$ cat src/rtl/board_io_ctrl.sv
// rtl/board_io_ctrl.sv - board switch debouncer, 7-segment driver and core reset synchroniser
module board_io_ctrl #(
  parameter int NUM_SW       = 18,
  parameter int NUM_HEX      = 8,
  parameter int DEBOUNCE_CYC = 270000,
  parameter int BLINK_CYC    = 13500000
) (
  input  logic                 clk_i,
  input  logic                 rst_ni,
  input  logic [NUM_SW-1:0]    sw_raw_i,
  output logic [NUM_SW-1:0]    sw_o,
  output logic [NUM_SW-1:0]    sw_rise_o,
  input  logic [4*NUM_HEX-1:0] hex_val_i,
  input  logic [NUM_HEX-1:0]   hex_en_i,
  input  logic [NUM_HEX-1:0]   hex_blink_i,
  output logic [7*NUM_HEX-1:0] hex_o,
  output logic                 core_rst_no
);

  localparam int DW = $clog2(DEBOUNCE_CYC);
  localparam int BW = $clog2(BLINK_CYC);
  localparam logic [DW-1:0] DB_LAST = DW'(DEBOUNCE_CYC - 1);
  localparam logic [BW-1:0] BL_LAST = BW'(BLINK_CYC - 1);

  logic [NUM_SW-1:0]        sync1_q, sync1_d, sync2_q, sync2_d;
  logic [NUM_SW-1:0]        sw_q, sw_d, rise_q, rise_d;
  logic [NUM_SW-1:0][1:0]   dis_cnt_q, dis_cnt_d;
  logic [DW-1:0]            db_cnt_q, db_cnt_d;
  logic [BW-1:0]            bl_cnt_q, bl_cnt_d;
  logic                     phase_q, phase_d;
  logic [7*NUM_HEX-1:0]     hex_q, hex_d;
  logic [1:0]               core_q, core_d;
  logic                     db_tick;
  logic                     bl_tick;

  // Active-low segments, bit order g..a.
  function automatic logic [6:0] seg_lut(input logic [3:0] v);
    case (v)
      4'h0: seg_lut = 7'b1000000;
      4'h1: seg_lut = 7'b1111001;
      4'h2: seg_lut = 7'b0100100;
      4'h3: seg_lut = 7'b0110000;
      4'h4: seg_lut = 7'b0011001;
      4'h5: seg_lut = 7'b0010010;
      4'h6: seg_lut = 7'b0000010;
      4'h7: seg_lut = 7'b1111000;
      4'h8: seg_lut = 7'b0000000;
      4'h9: seg_lut = 7'b0010000;
      4'hA: seg_lut = 7'b0001000;
      4'hB: seg_lut = 7'b0000011;
      4'hC: seg_lut = 7'b1000110;
      4'hD: seg_lut = 7'b0100001;
      4'hE: seg_lut = 7'b0000110;
      default: seg_lut = 7'b0001110;
    endcase
  endfunction

  always_comb begin
    sync1_d   = sw_raw_i;
    sync2_d   = sync1_q;
    sw_d      = sw_q;
    dis_cnt_d = dis_cnt_q;
    db_tick   = (db_cnt_q == DB_LAST);
    db_cnt_d  = db_tick ? '0 : db_cnt_q + DW'(1);
    bl_tick   = (bl_cnt_q == BL_LAST);
    bl_cnt_d  = bl_tick ? '0 : bl_cnt_q + BW'(1);
    phase_d   = bl_tick ? ~phase_q : phase_q;
    core_d    = {core_q[0], 1'b1};
    hex_d     = '1;

    // A switch only follows its synchronised input after three differing ticks in a row.
    if (db_tick) begin
      for (int i = 0; i < NUM_SW; i++) begin
        if (sync2_q[i] == sw_q[i]) begin
          dis_cnt_d[i] = 2'd0;
        end else if (dis_cnt_q[i] == 2'd2) begin
          sw_d[i]      = sync2_q[i];
          dis_cnt_d[i] = 2'd0;
        end else begin
          dis_cnt_d[i] = dis_cnt_q[i] + 2'd1;
        end
      end
    end
    rise_d = sw_d & ~sw_q;

    for (int k = 0; k < NUM_HEX; k++) begin
      if (hex_en_i[k] && !(hex_blink_i[k] && phase_q)) begin
        hex_d[7*k +: 7] = seg_lut(hex_val_i[4*k +: 4]);
      end
    end
  end

  always_ff @(posedge clk_i or negedge rst_ni) begin
    if (!rst_ni) begin
      sync1_q   <= '0;
      sync2_q   <= '0;
      sw_q      <= '0;
      rise_q    <= '0;
      dis_cnt_q <= '0;
      db_cnt_q  <= '0;
      bl_cnt_q  <= '0;
      phase_q   <= 1'b0;
      hex_q     <= '1;
      core_q    <= '0;
    end else begin
      sync1_q   <= sync1_d;
      sync2_q   <= sync2_d;
      sw_q      <= sw_d;
      rise_q    <= rise_d;
      dis_cnt_q <= dis_cnt_d;
      db_cnt_q  <= db_cnt_d;
      bl_cnt_q  <= bl_cnt_d;
      phase_q   <= phase_d;
      hex_q     <= hex_d;
      core_q    <= core_d;
    end
  end

  assign sw_o        = sw_q;
  assign sw_rise_o   = rise_q;
  assign hex_o       = hex_q;
  assign core_rst_no = core_q[1];

endmodule

$ cat config.mk
export PLATFORM = asap7
export DESIGN_NAME = board_io_ctrl
export DESIGN_NICKNAME = d
export VERILOG_FILES = /design/src/rtl/board_io_ctrl.sv
export SDC_FILE = /design/constraint.sdc
export NUM_CORES = 1
export LEC_CHECK = 0
export BUFFER_PORTS_ARGS = -buffer_cell BUFx2_ASAP7_75t_R
export CORE_MARGIN = 1
export CORE_UTILIZATION = 63
export CORNER = TC
export CTS_CLUSTER_DIAMETER = 30
export CTS_CLUSTER_SIZE = 20
export DETAILED_ROUTE_END_ITERATION = 8
export PLACE_DENSITY = 0.95
export SETUP_SLACK_MARGIN = 30.0
export SLEW_MARGIN = 20
export SYNTH_ARGS = -nofsm -noshare
export SYNTH_HDL_FRONTEND = slang
export SYNTH_SLANG_ARGS = --single-unit
$ cat constraint.sdc
# times in ps, capacitances in fF
create_clock -name clk_i -period 568 [get_ports clk_i]
set_clock_uncertainty 20 [all_clocks]
set_input_delay 0 -clock clk_i [delete_from_list [all_inputs] [get_ports clk_i]]
set_output_delay 0 -clock clk_i [all_outputs]
set_load 10 [all_outputs]
==> metrics.yaml, run 1 <==
status: "complete, no violations"
first_pass_iters: 4
htreeDepth: 1
synth_cells: 1031
max-slew-margin-rel: 0.273
routed_wl_mm: 4.58
ctsHoldBuffers: 298
synth_seq_cells: 210
grt_pass1_wl_mm: 6.00
vias_per_cell: 7.43
crit_path_frequent_cell: "OR4x1"
yosys_warnings: 1
async_flop_share: 1.00
drv_slew: 0
worstPathCellList: "OR3x1, OR5x1, OR4x1, BUFx6f, OR4x1, OA21x2"
worstReg2RegStart: "db_cnt_q[10]"
final.setup.tns_ps: 0
drc_errors: 0
hold_ws_ps: 1.72
die_area_sq_um: 300
avgSynthCellArea_sq_um: 0.144
grt_pass1_vias: 11900
cts-root-buf: "BUFx4"
tightest_slew_ps: 233
ir_worst_vdd_uv: 3320
synth.top_cell.area_share: 0.538
synthDistinctLibCells: 25
hold_viol: 0
io_pins: 161
clk_pin_slew_worst_paths_ps: 23
synth_top_area_cell: "DFFASRHQNx1"
cts.sinks: 210
min_period_ps: 425
dr_total_vias: 14100
cts_tree: "done"
startpoint: "db_cnt_q[10]"
synth_top_cells_by_area: "DFFASRHQNx1 54%, INVx1 7.1%, AND3x1 4.8%"
fmax_mhz: 2350
crit_required_ps: 632
cellLeakagePower_nw: 144
coreArea_sq_um: 231
diodes: 0
post-cts-setup-buffers: 0
crit_family: "simple AND/OR/NAND/NOR gates"
area_growth_pct: 36.5
die_w_um: 17.3
cts_buffer_depth: 3
crit_path_top_delay_cell: "OR4x1"
grt_max_degree: 89
ys_seq_area_frac: 0.538
endpoint_kind: "flop"
ys_top_cells_by_count: "239 x INVx1, 210 x DFFASRHQNx1, 82 x AND3x1, 82 x AO21x1, 50 x OR3x1"
grt_setup_unrepaired: "no"
drt_iter0_drc: 556
setup_viol: 0
min_path_type: "in2async"
cp_max_fo: 40
arrival_ps: 489
nets: 1849
final_antenna_net_count: 0
grtUsageTotal: 0.152
p_per_area_mw_per_mm2: 3630
post_drt_wl_per_cell_um: 2.42
period_share: 0.749
clock_latency_ps: 94
netlist_area_sq_um: 148
cp-start-kind: "flop"
synthMostInstantiatedCell: "INVx1"
synth_flop_cell: "DFFASRHQNx1"
hpwl_mm: 1.94
maxCapViolCount: 0
grt.overflow.total: 0
drive_gt1_frac: 0.422
cp_num_buf_inv: 1
rows: 56
die_h_um: 17.3
gp_congestion: 0.573
numCtsBuffers: 14
port-buffer-count: 160
critical_path_class: "reg2reg"
initial_core_util: 0.641
crit_path_max_incr_delay_ps: 92
[flip-flops by register name (all words and copies together), names as in the netlist]
register   cells
sync2_q       18
phase_q        1
sw_o          18
sync1_q       18
bl_cnt_q      24
db_cnt_q      19
hex_o         56
core_q         2
sw_rise_o     18
dis_cnt_q     36
[metal layers]
metal / wire (um) / global-route usage
M2: 1110 / 0.313
M3: 2400 / 0.342
M4: 784 / 0.0475
M5: 290 / 0.0392
M6: 0 / 0
M7: 0 / 0
[cell type report]
type / count / area [sq um]
repair buffers: 570 / 42.4
inverters: 239 / 10.5
clock inverters: 1 / 0.146
flip-flops and latches: 210 / 79.6
fillers: 611 / 28.9
tie cells: 211 / 9.23
well taps: 112 / 3.27
clock buffers: 15 / 2.41
multi-input cells: 535 / 54.6
[worst paths after layout]
check                        endpoint  cells after the start  slack (ps)
min                          sw_o[11]                      8           2
max in group asynchronous   hex_o[53]                      8         391
min reg2reg                sync2_q[1]                      1          25
max reg2reg                  sw_o[17]                      6         143
max                          sw_o[17]                      6         143
min in group clk_i          hex_o[40]                      6           2
[worst min-delay path: cells and delay by family]
| kind | cells | cell delay [ps] |
|---|---|---|
| buf+inv | 8 | 143 |
[stage by stage]
| step | instance area [sq um] | cells | util | total power [W] | setup slack, ps |
|---|---|---|---|---|---|
| 5_1_grt | 202 | 1893 | 0.875 | 0.000745 | 132 |
| 3_3_place_gp | 170 | 1472 | 0.734 | 0.000452 | 165 |
| 3_5_place_dp | 170 | 1472 | 0.734 | 0.000453 | 155 |
| 6_report | 202 | 1893 | 0.875 | 0.000733 | 143 |
| 4_1_cts | 194 | 1786 | 0.839 | 0.000695 | 150 |
| 2_1_floorplan | 157 | 1241 | - | 0.000422 | 223 |
[placed cells by master (no fill, tap or decap)]
cell type,Yosys,final
OA211x2,13,13
OR5x1,5,5
OR3x1,50,50
AND3x1,82,82
BUFx8,0,13
BUFx12f,0,1
NOR2x1,12,12
BUFx3,0,2
NOR3x1,1,1
INVx1,239,239
BUFx2,46,561
OAI21x1,16,16
MAJx2,8,8
OA21x2,42,42
INVx8,0,1
BUFx6f,0,4
DFFASRHQNx1,210,210
XNOR2x1,1,1
TIEHIx1,1,211
AOI21x1,3,3
XOR2x2,26,26
XNOR2x2,16,16
BUFx4,0,3
BUFx16f,0,1
OR4x1,35,35
AND2x2,40,40
AO21x1,82,82
AND5x1,1,1
NAND2x1,17,17
AO221x1,24,24
AND4x1,41,41
OR2x2,20,20
[where the power goes]
part / internal (W) / leakage (nW) / switching, W
combinational: 0.0000829 / 106 / 0.000115
clock: 0.0000839 / 3.43 / 0.000137
sequential: 0.000307 / 34.2 / 0.00000636
total: 0.000474 / 144 / 0.000259
[cells by family after synthesis]
family,synth area share
AND/OR/NAND/NOR,0.189
buffers and inverters,0.0933
flip-flops,0.538
AO/OA/AOI/OAI,0.126
XOR/XNOR,0.0467
adder cells (fa/ha/maj),0.00709
other,0.000295
Power figures use the tool's default switching activity.
==> run 2: changes to the inputs <==
--- a/config.mk
+++ b/config.mk
@@ -7,12 +7,12 @@
 export LEC_CHECK = 0
 export BUFFER_PORTS_ARGS = -buffer_cell BUFx2_ASAP7_75t_R
 export CORE_MARGIN = 1
-export CORE_UTILIZATION = 63
+export CORE_UTILIZATION = 58
 export CORNER = TC
 export CTS_CLUSTER_DIAMETER = 30
 export CTS_CLUSTER_SIZE = 20
 export DETAILED_ROUTE_END_ITERATION = 8
-export PLACE_DENSITY = 0.95
+export PLACE_DENSITY = 0.89
 export SETUP_SLACK_MARGIN = 30.0
 export SLEW_MARGIN = 20
 export SYNTH_ARGS = -nofsm -noshare
==> constraint.sdc (replaced) <==
# times in ps, capacitances in fF
create_clock -name clk_i -period 400 [get_ports clk_i]
set_clock_uncertainty 20 [all_clocks]
set_input_delay 0 -clock clk_i [delete_from_list [all_inputs] [get_ports clk_i]]
set_output_delay 0 -clock clk_i [all_outputs]
set_load 10 [all_outputs]
==> run 2 against run 1 <==
Effect of this change:
- power up 40%
- setup slack lost 110 ps
- sequential power is 42% higher
- sequential share of layout area is essentially flat
- count of clock-buffer cells in the layout is the same
- die area grew 7.6%
- via count shrank 7.0%
- critical path type unchanged
- critical endpoint is now bl_cnt_q[22]
- largest power group unchanged
==> metrics.yaml, run 2 (same netlist as run 1, synthesis figures left out) <==
crit_path_top_delay_cell: "DFFASRHQNx1"
layout.cells.non_filler: 1904
final.setup.tns_ps: 0
worstPathCellList: "OR5x1, OR3x1, OR4x1, XOR2x2, AND2x2"
rows: 58
crit_required_ps: 450
whs_path_depth: 8
numCtsBuffers: 14
reg2reg_depth: 5
drc_errors: 0
fin_area_sq_um: 202
fillers: 837
vias_per_cell: 6.87
regArea_sq_um: 79.6
grt_pass1_vias: 11500
maxCapViolCount: 0
layout_common_cells: "562 x BUFx2, 239 x INVx1, 211 x TIEHIx1"
clkPwrFrac: 0.300
post_drt_wl_per_cell_um: 2.09
die_area_sq_um: 323
hold_viol: 0
htreeDepth: 1
area_growth_pct: 36.7
cts_tree: "done"
grtUsageTotal: 0.128
first_pass_iters: 4
cp-start-kind: "flop"
initial_core_util: 0.594
multi_input_area_sq_um: 54.6
drv_slew: 0
pwr-share-comb: 0.267
cp_max_fo: 6
final_antenna_net_count: 0
coreArea_sq_um: 249
dr_total_vias: 13100
tightest_slew_ps: 197
sequentialPowerShare: 0.433
crit_path_max_incr_delay_ps: 84
grt.overflow.total: 0
fmax_mhz: 2760
nets: 1856
drive_gt1_frac: 0.424
grt_pass1_wl_mm: 5.56
min_period_ps: 362
routed_wl_mm: 3.98
grt_max_degree: 62
power.net_switching_w: 0.000355
endpoint_kind: "flop"
ir_worst_vdd_uv: 3890
period_share: 0.906
place_inst: 1482
io_pins: 161
grt_setup_unrepaired: "no"
sw_frac_of_total: 0.346
max-slew-margin-rel: 0.386
largest_reg_flops: 56
p_int_w: 0.000672
critical_path_class: "reg2reg"
cts_buffer_depth: 3
final_common_cell: "BUFx2"
diodes: 0
status: "complete, no violations"
cellLeakagePower_nw: 144
clk_pin_slew_worst_paths_ps: 23
cts.sinks: 210
arrival_ps: 412
die_h_um: 18.0
p_total_w: 0.00103
cts-root-buf: "BUFx4"
gp_congestion: 0.558
die_w_um: 18.0
placed_area_sq_um: 170
min_path_type: "in2reg"
p_per_area_mw_per_mm2: 5070
port-buffer-count: 160
clock_latency_ps: 91
drt_iter0_drc: 432
setup_viol: 0
hpwl_mm: 1.90
[run 2: changes by cell type in the layout (fill, tap and decap cells not counted)]
cell and change:
BUFx2 +1, BUFx12f -1, BUFx3 +9, BUFx16f -1, BUFx6f -1
[run 2: timing repair]
action,in CTS,in global routing
endpoints found under the setup margin,0,1
hold endpoints to repair,284,55
setup buffers,0,2
hold buffers,302,102
[run 2: worst paths after layout]
path                             start            end  slack [ps]
max                        bl_cnt_q[0]   bl_cnt_q[22]          38
min                        hex_en_i[4]      hex_o[31]           2
max reg2reg                bl_cnt_q[0]   bl_cnt_q[22]          38
min reg2reg                sync1_q[16]    sync2_q[16]          25
max in group asynchronous       rst_ni       hex_o[5]         225
min in group asynchronous       rst_ni  dis_cnt_q[35]          13
[run 2: metrics by stage]
stage                     hold WS (ps)  setup slack, ps  utilization
final                             2.29             37.7        0.811
after global placement           -14.6             43.6        0.682
after global routing              1.37             30.9        0.811
after detailed placement         -14.5             37.6        0.682
after CTS                        -77.6             38.6        0.781
after floorplan                  -46.7             55.1            -
[run 2: routing by layer]
layer	track usage	wire [um]
M2	0.275	1070
M3	0.295	2160
M4	0.0326	604
M5	0.0209	145
M6	0	0
M7	0	0
[run 2: final cells by class]
cell class	instances	area share
clock buffer	15	0.0119
clock inverter	1	0.000720
inverter	239	0.0517
multi-input combinational	535	0.270
sequential	210	0.393
tap	116	0.0167
tie	211	0.0456
timing repair buffer	577	0.210
[run 2: power by group through the flow]
stage	registers, W	logic [W]	clock network, W
3_5_place_dp	0.000456	0.000188	0
3_3_place_gp	0.000456	0.000186	0
2_1_floorplan	0.000455	0.000144	0
5_1_grt	0.000445	0.000282	0.000323
4_1_cts	0.000444	0.000241	0.000303
6_report	0.000445	0.000274	0.000308
[run 2: worst max-delay path, delay by kind of cell, from the launching register on]
family	cells	cell delay, ps
XOR/XNOR	1	40
flip-flops	1	84
AND/OR/NAND/NOR	4	198
==> run 3: changes to the inputs <==
--- a/config.mk
+++ b/config.mk
@@ -7,12 +7,12 @@
 export LEC_CHECK = 0
 export BUFFER_PORTS_ARGS = -buffer_cell BUFx2_ASAP7_75t_R
 export CORE_MARGIN = 1
-export CORE_UTILIZATION = 58
+export CORE_UTILIZATION = 25
 export CORNER = TC
 export CTS_CLUSTER_DIAMETER = 30
 export CTS_CLUSTER_SIZE = 20
 export DETAILED_ROUTE_END_ITERATION = 8
-export PLACE_DENSITY = 0.89
+export PLACE_DENSITY = 0.5
 export SETUP_SLACK_MARGIN = 30.0
 export SLEW_MARGIN = 20
 export SYNTH_ARGS = -nofsm -noshare
==> run 3 against run 2 <==
Effect of this change:
- via count is 10% lower
- cell count rose by 2.6%
- worst hold slack improved by 0.73 ps
- first-iteration DRC count is 47% lower
- non-clock buffer count fell by 12
- sequential cell count stayed put
- cell area increased by 1.5%
- die area rose by 110%
- power increased by 13%
- sequential share of layout area decreased by 0.57 points
- critical path depth did not move
- combinational power decreased by 5%
- highest routed layer unchanged
==> metrics.yaml, run 3 (same netlist as run 1, synthesis figures left out) <==
layout_common_cells: "552 x BUFx2, 239 x INVx1, 211 x TIEHIx1"
htreeDepth: 1
cp-start-kind: "flop"
cts-root-buf: "BUFx8"
port-buffer-count: 160
reg2reg_depth: 5
clock_latency_ps: 82
startpoint: "bl_cnt_q[0]"
grt.overflow.total: 0
drive_gt1_frac: 0.420
grt_max_degree: 78
cts_buffer_depth: 3
p_total_w: 0.00116
hp-start: "sw_raw_i[0]"
die_h_um: 26.3
vias_per_cell: 6.01
max-slew-margin-rel: 0.432
largest_reg_flops: 56
tightest_slew_ps: 182
dr_total_vias: 11800
post_drt_wl_per_cell_um: 1.67
min_path_type: "in2reg"
die_area_sq_um: 694
area_growth_pct: 38.7
grt_util_m4: 0.0160
dr_wl_m4_um: 230
diodes: 0
die_w_um: 26.3
rows: 89
hold_viol: 0
drt_iter0_drc: 227
setup_viol: 0
ir_worst_vdd_uv: 2270
status: "complete, no violations"
crit_end: "bl_cnt_q[22]"
drc_errors: 0
worstReg2RegStart: "bl_cnt_q[0]"
p_per_area_mw_per_mm2: 5630
min_period_ps: 353
cts_tree: "done"
final_common_cell: "BUFx2"
period_share: 0.882
clk_pin_slew_worst_paths_ps: 16
io_pins: 161
placed_area_sq_um: 172
initial_core_util: 0.254
cp_max_fo: 6
crit_required_ps: 443
grt_pass1_wl_mm: 5.21
endpoint_kind: "flop"
grtUsageTotal: 0.0553
critical_path_class: "reg2reg"
arrival_ps: 396
numCtsBuffers: 14
r2r_end: "bl_cnt_q[22]"
use_m2: 0.128
hpwl_mm: 2.12
r2r_setup_slack_ps: 47
m3_usage: 0.114
fin_area_sq_um: 205
maxCapViolCount: 0
busiest_layer: "M2"
cts.sinks: 210
drv_slew: 0
fmax_mhz: 2840
coreArea_sq_um: 584
cellLeakagePower_nw: 147
m2_length_mm: 1.32
grt_pass1_vias: 10800
grt_setup_unrepaired: "no"
nets: 1844
first_pass_iters: 4
route.m3.wl_mm: 1.64
final.setup.tns_ps: 0
gp_congestion: 0.535
routed_wl_mm: 3.27
final_antenna_net_count: 0
[run 3: critical path: stages, from the launching register on]
cell	delay [ps]
DFFASRHQNx1	79
OR5x1	69
OR3x1	51
OR4x1	56
XOR2x2	39
AND2x2	19
[run 3: how the worst min path moves through the flow]
| stage | to | slack, ps | cells after the start |
|---|---|---|---|
| 4_1_cts | sync1_q[15] | -70 | 3 |
| 2_1_floorplan | hex_o[0] | -47 | 0 |
| 5_1_grt | sync1_q[9] | 0.2 | 7 |
| 3_5_place_dp | sync1_q[10] | -14 | 1 |
| 3_3_place_gp | sync1_q[7] | -14 | 1 |
| 6_report | sync1_q[0] | 3 | 7 |
[run 3: routing by layer]
| metal | vias up | part of all wire |
|---|---|---|
| M5 | 0 | 0.024 |
| M4 | 87 | 0.070 |
| M6 | 0 | 0 |
| M1 | 4635 | - |
| M3 | 470 | 0.50 |
| M2 | 6561 | 0.40 |
| M7 | - | 0 |
[run 3: stage by stage]
step / worst slack [ps] / utilization / hold WS [ps] / instances
after floorplan: 55.1 / - / -46.7 / 1241
after global placement: 54.6 / 0.295 / -14.4 / 1544
after detailed placement: 52.5 / 0.295 / -14.4 / 1544
after CTS: 46.9 / 0.342 / -69.5 / 1875
after global routing: 39.4 / 0.352 / 0.167 / 1954
final: 47.3 / 0.352 / 3.02 / 1954
[run 3: area by class of cell]
cell class	instances	area, sq um
Clock buffer	15	4.37
Multi-Input combinational cell	535	54.6
Sequential cell	210	79.6
Timing Repair Buffer	565	41.8
Fill cell	2789	379
Tap cell	178	5.19
Tie cell	211	9.23
Inverter	239	10.5
Clock inverter	1	0.146
[run 3: timing repair]
item | CTS | global route
hold endpoints to repair | 284 | 50
setup buffers | 0 | 0
hold buffers | 315 | 79
[run 3: power breakdown]
part / switching (W) / internal (W) / total (W)
logic: 0.000144 / 0.000115 / 0.000259
clock network: 0.000217 / 0.000234 / 0.000451
registers: 0.00000709 / 0.000440 / 0.000447
total: 0.000368 / 0.000789 / 0.00116
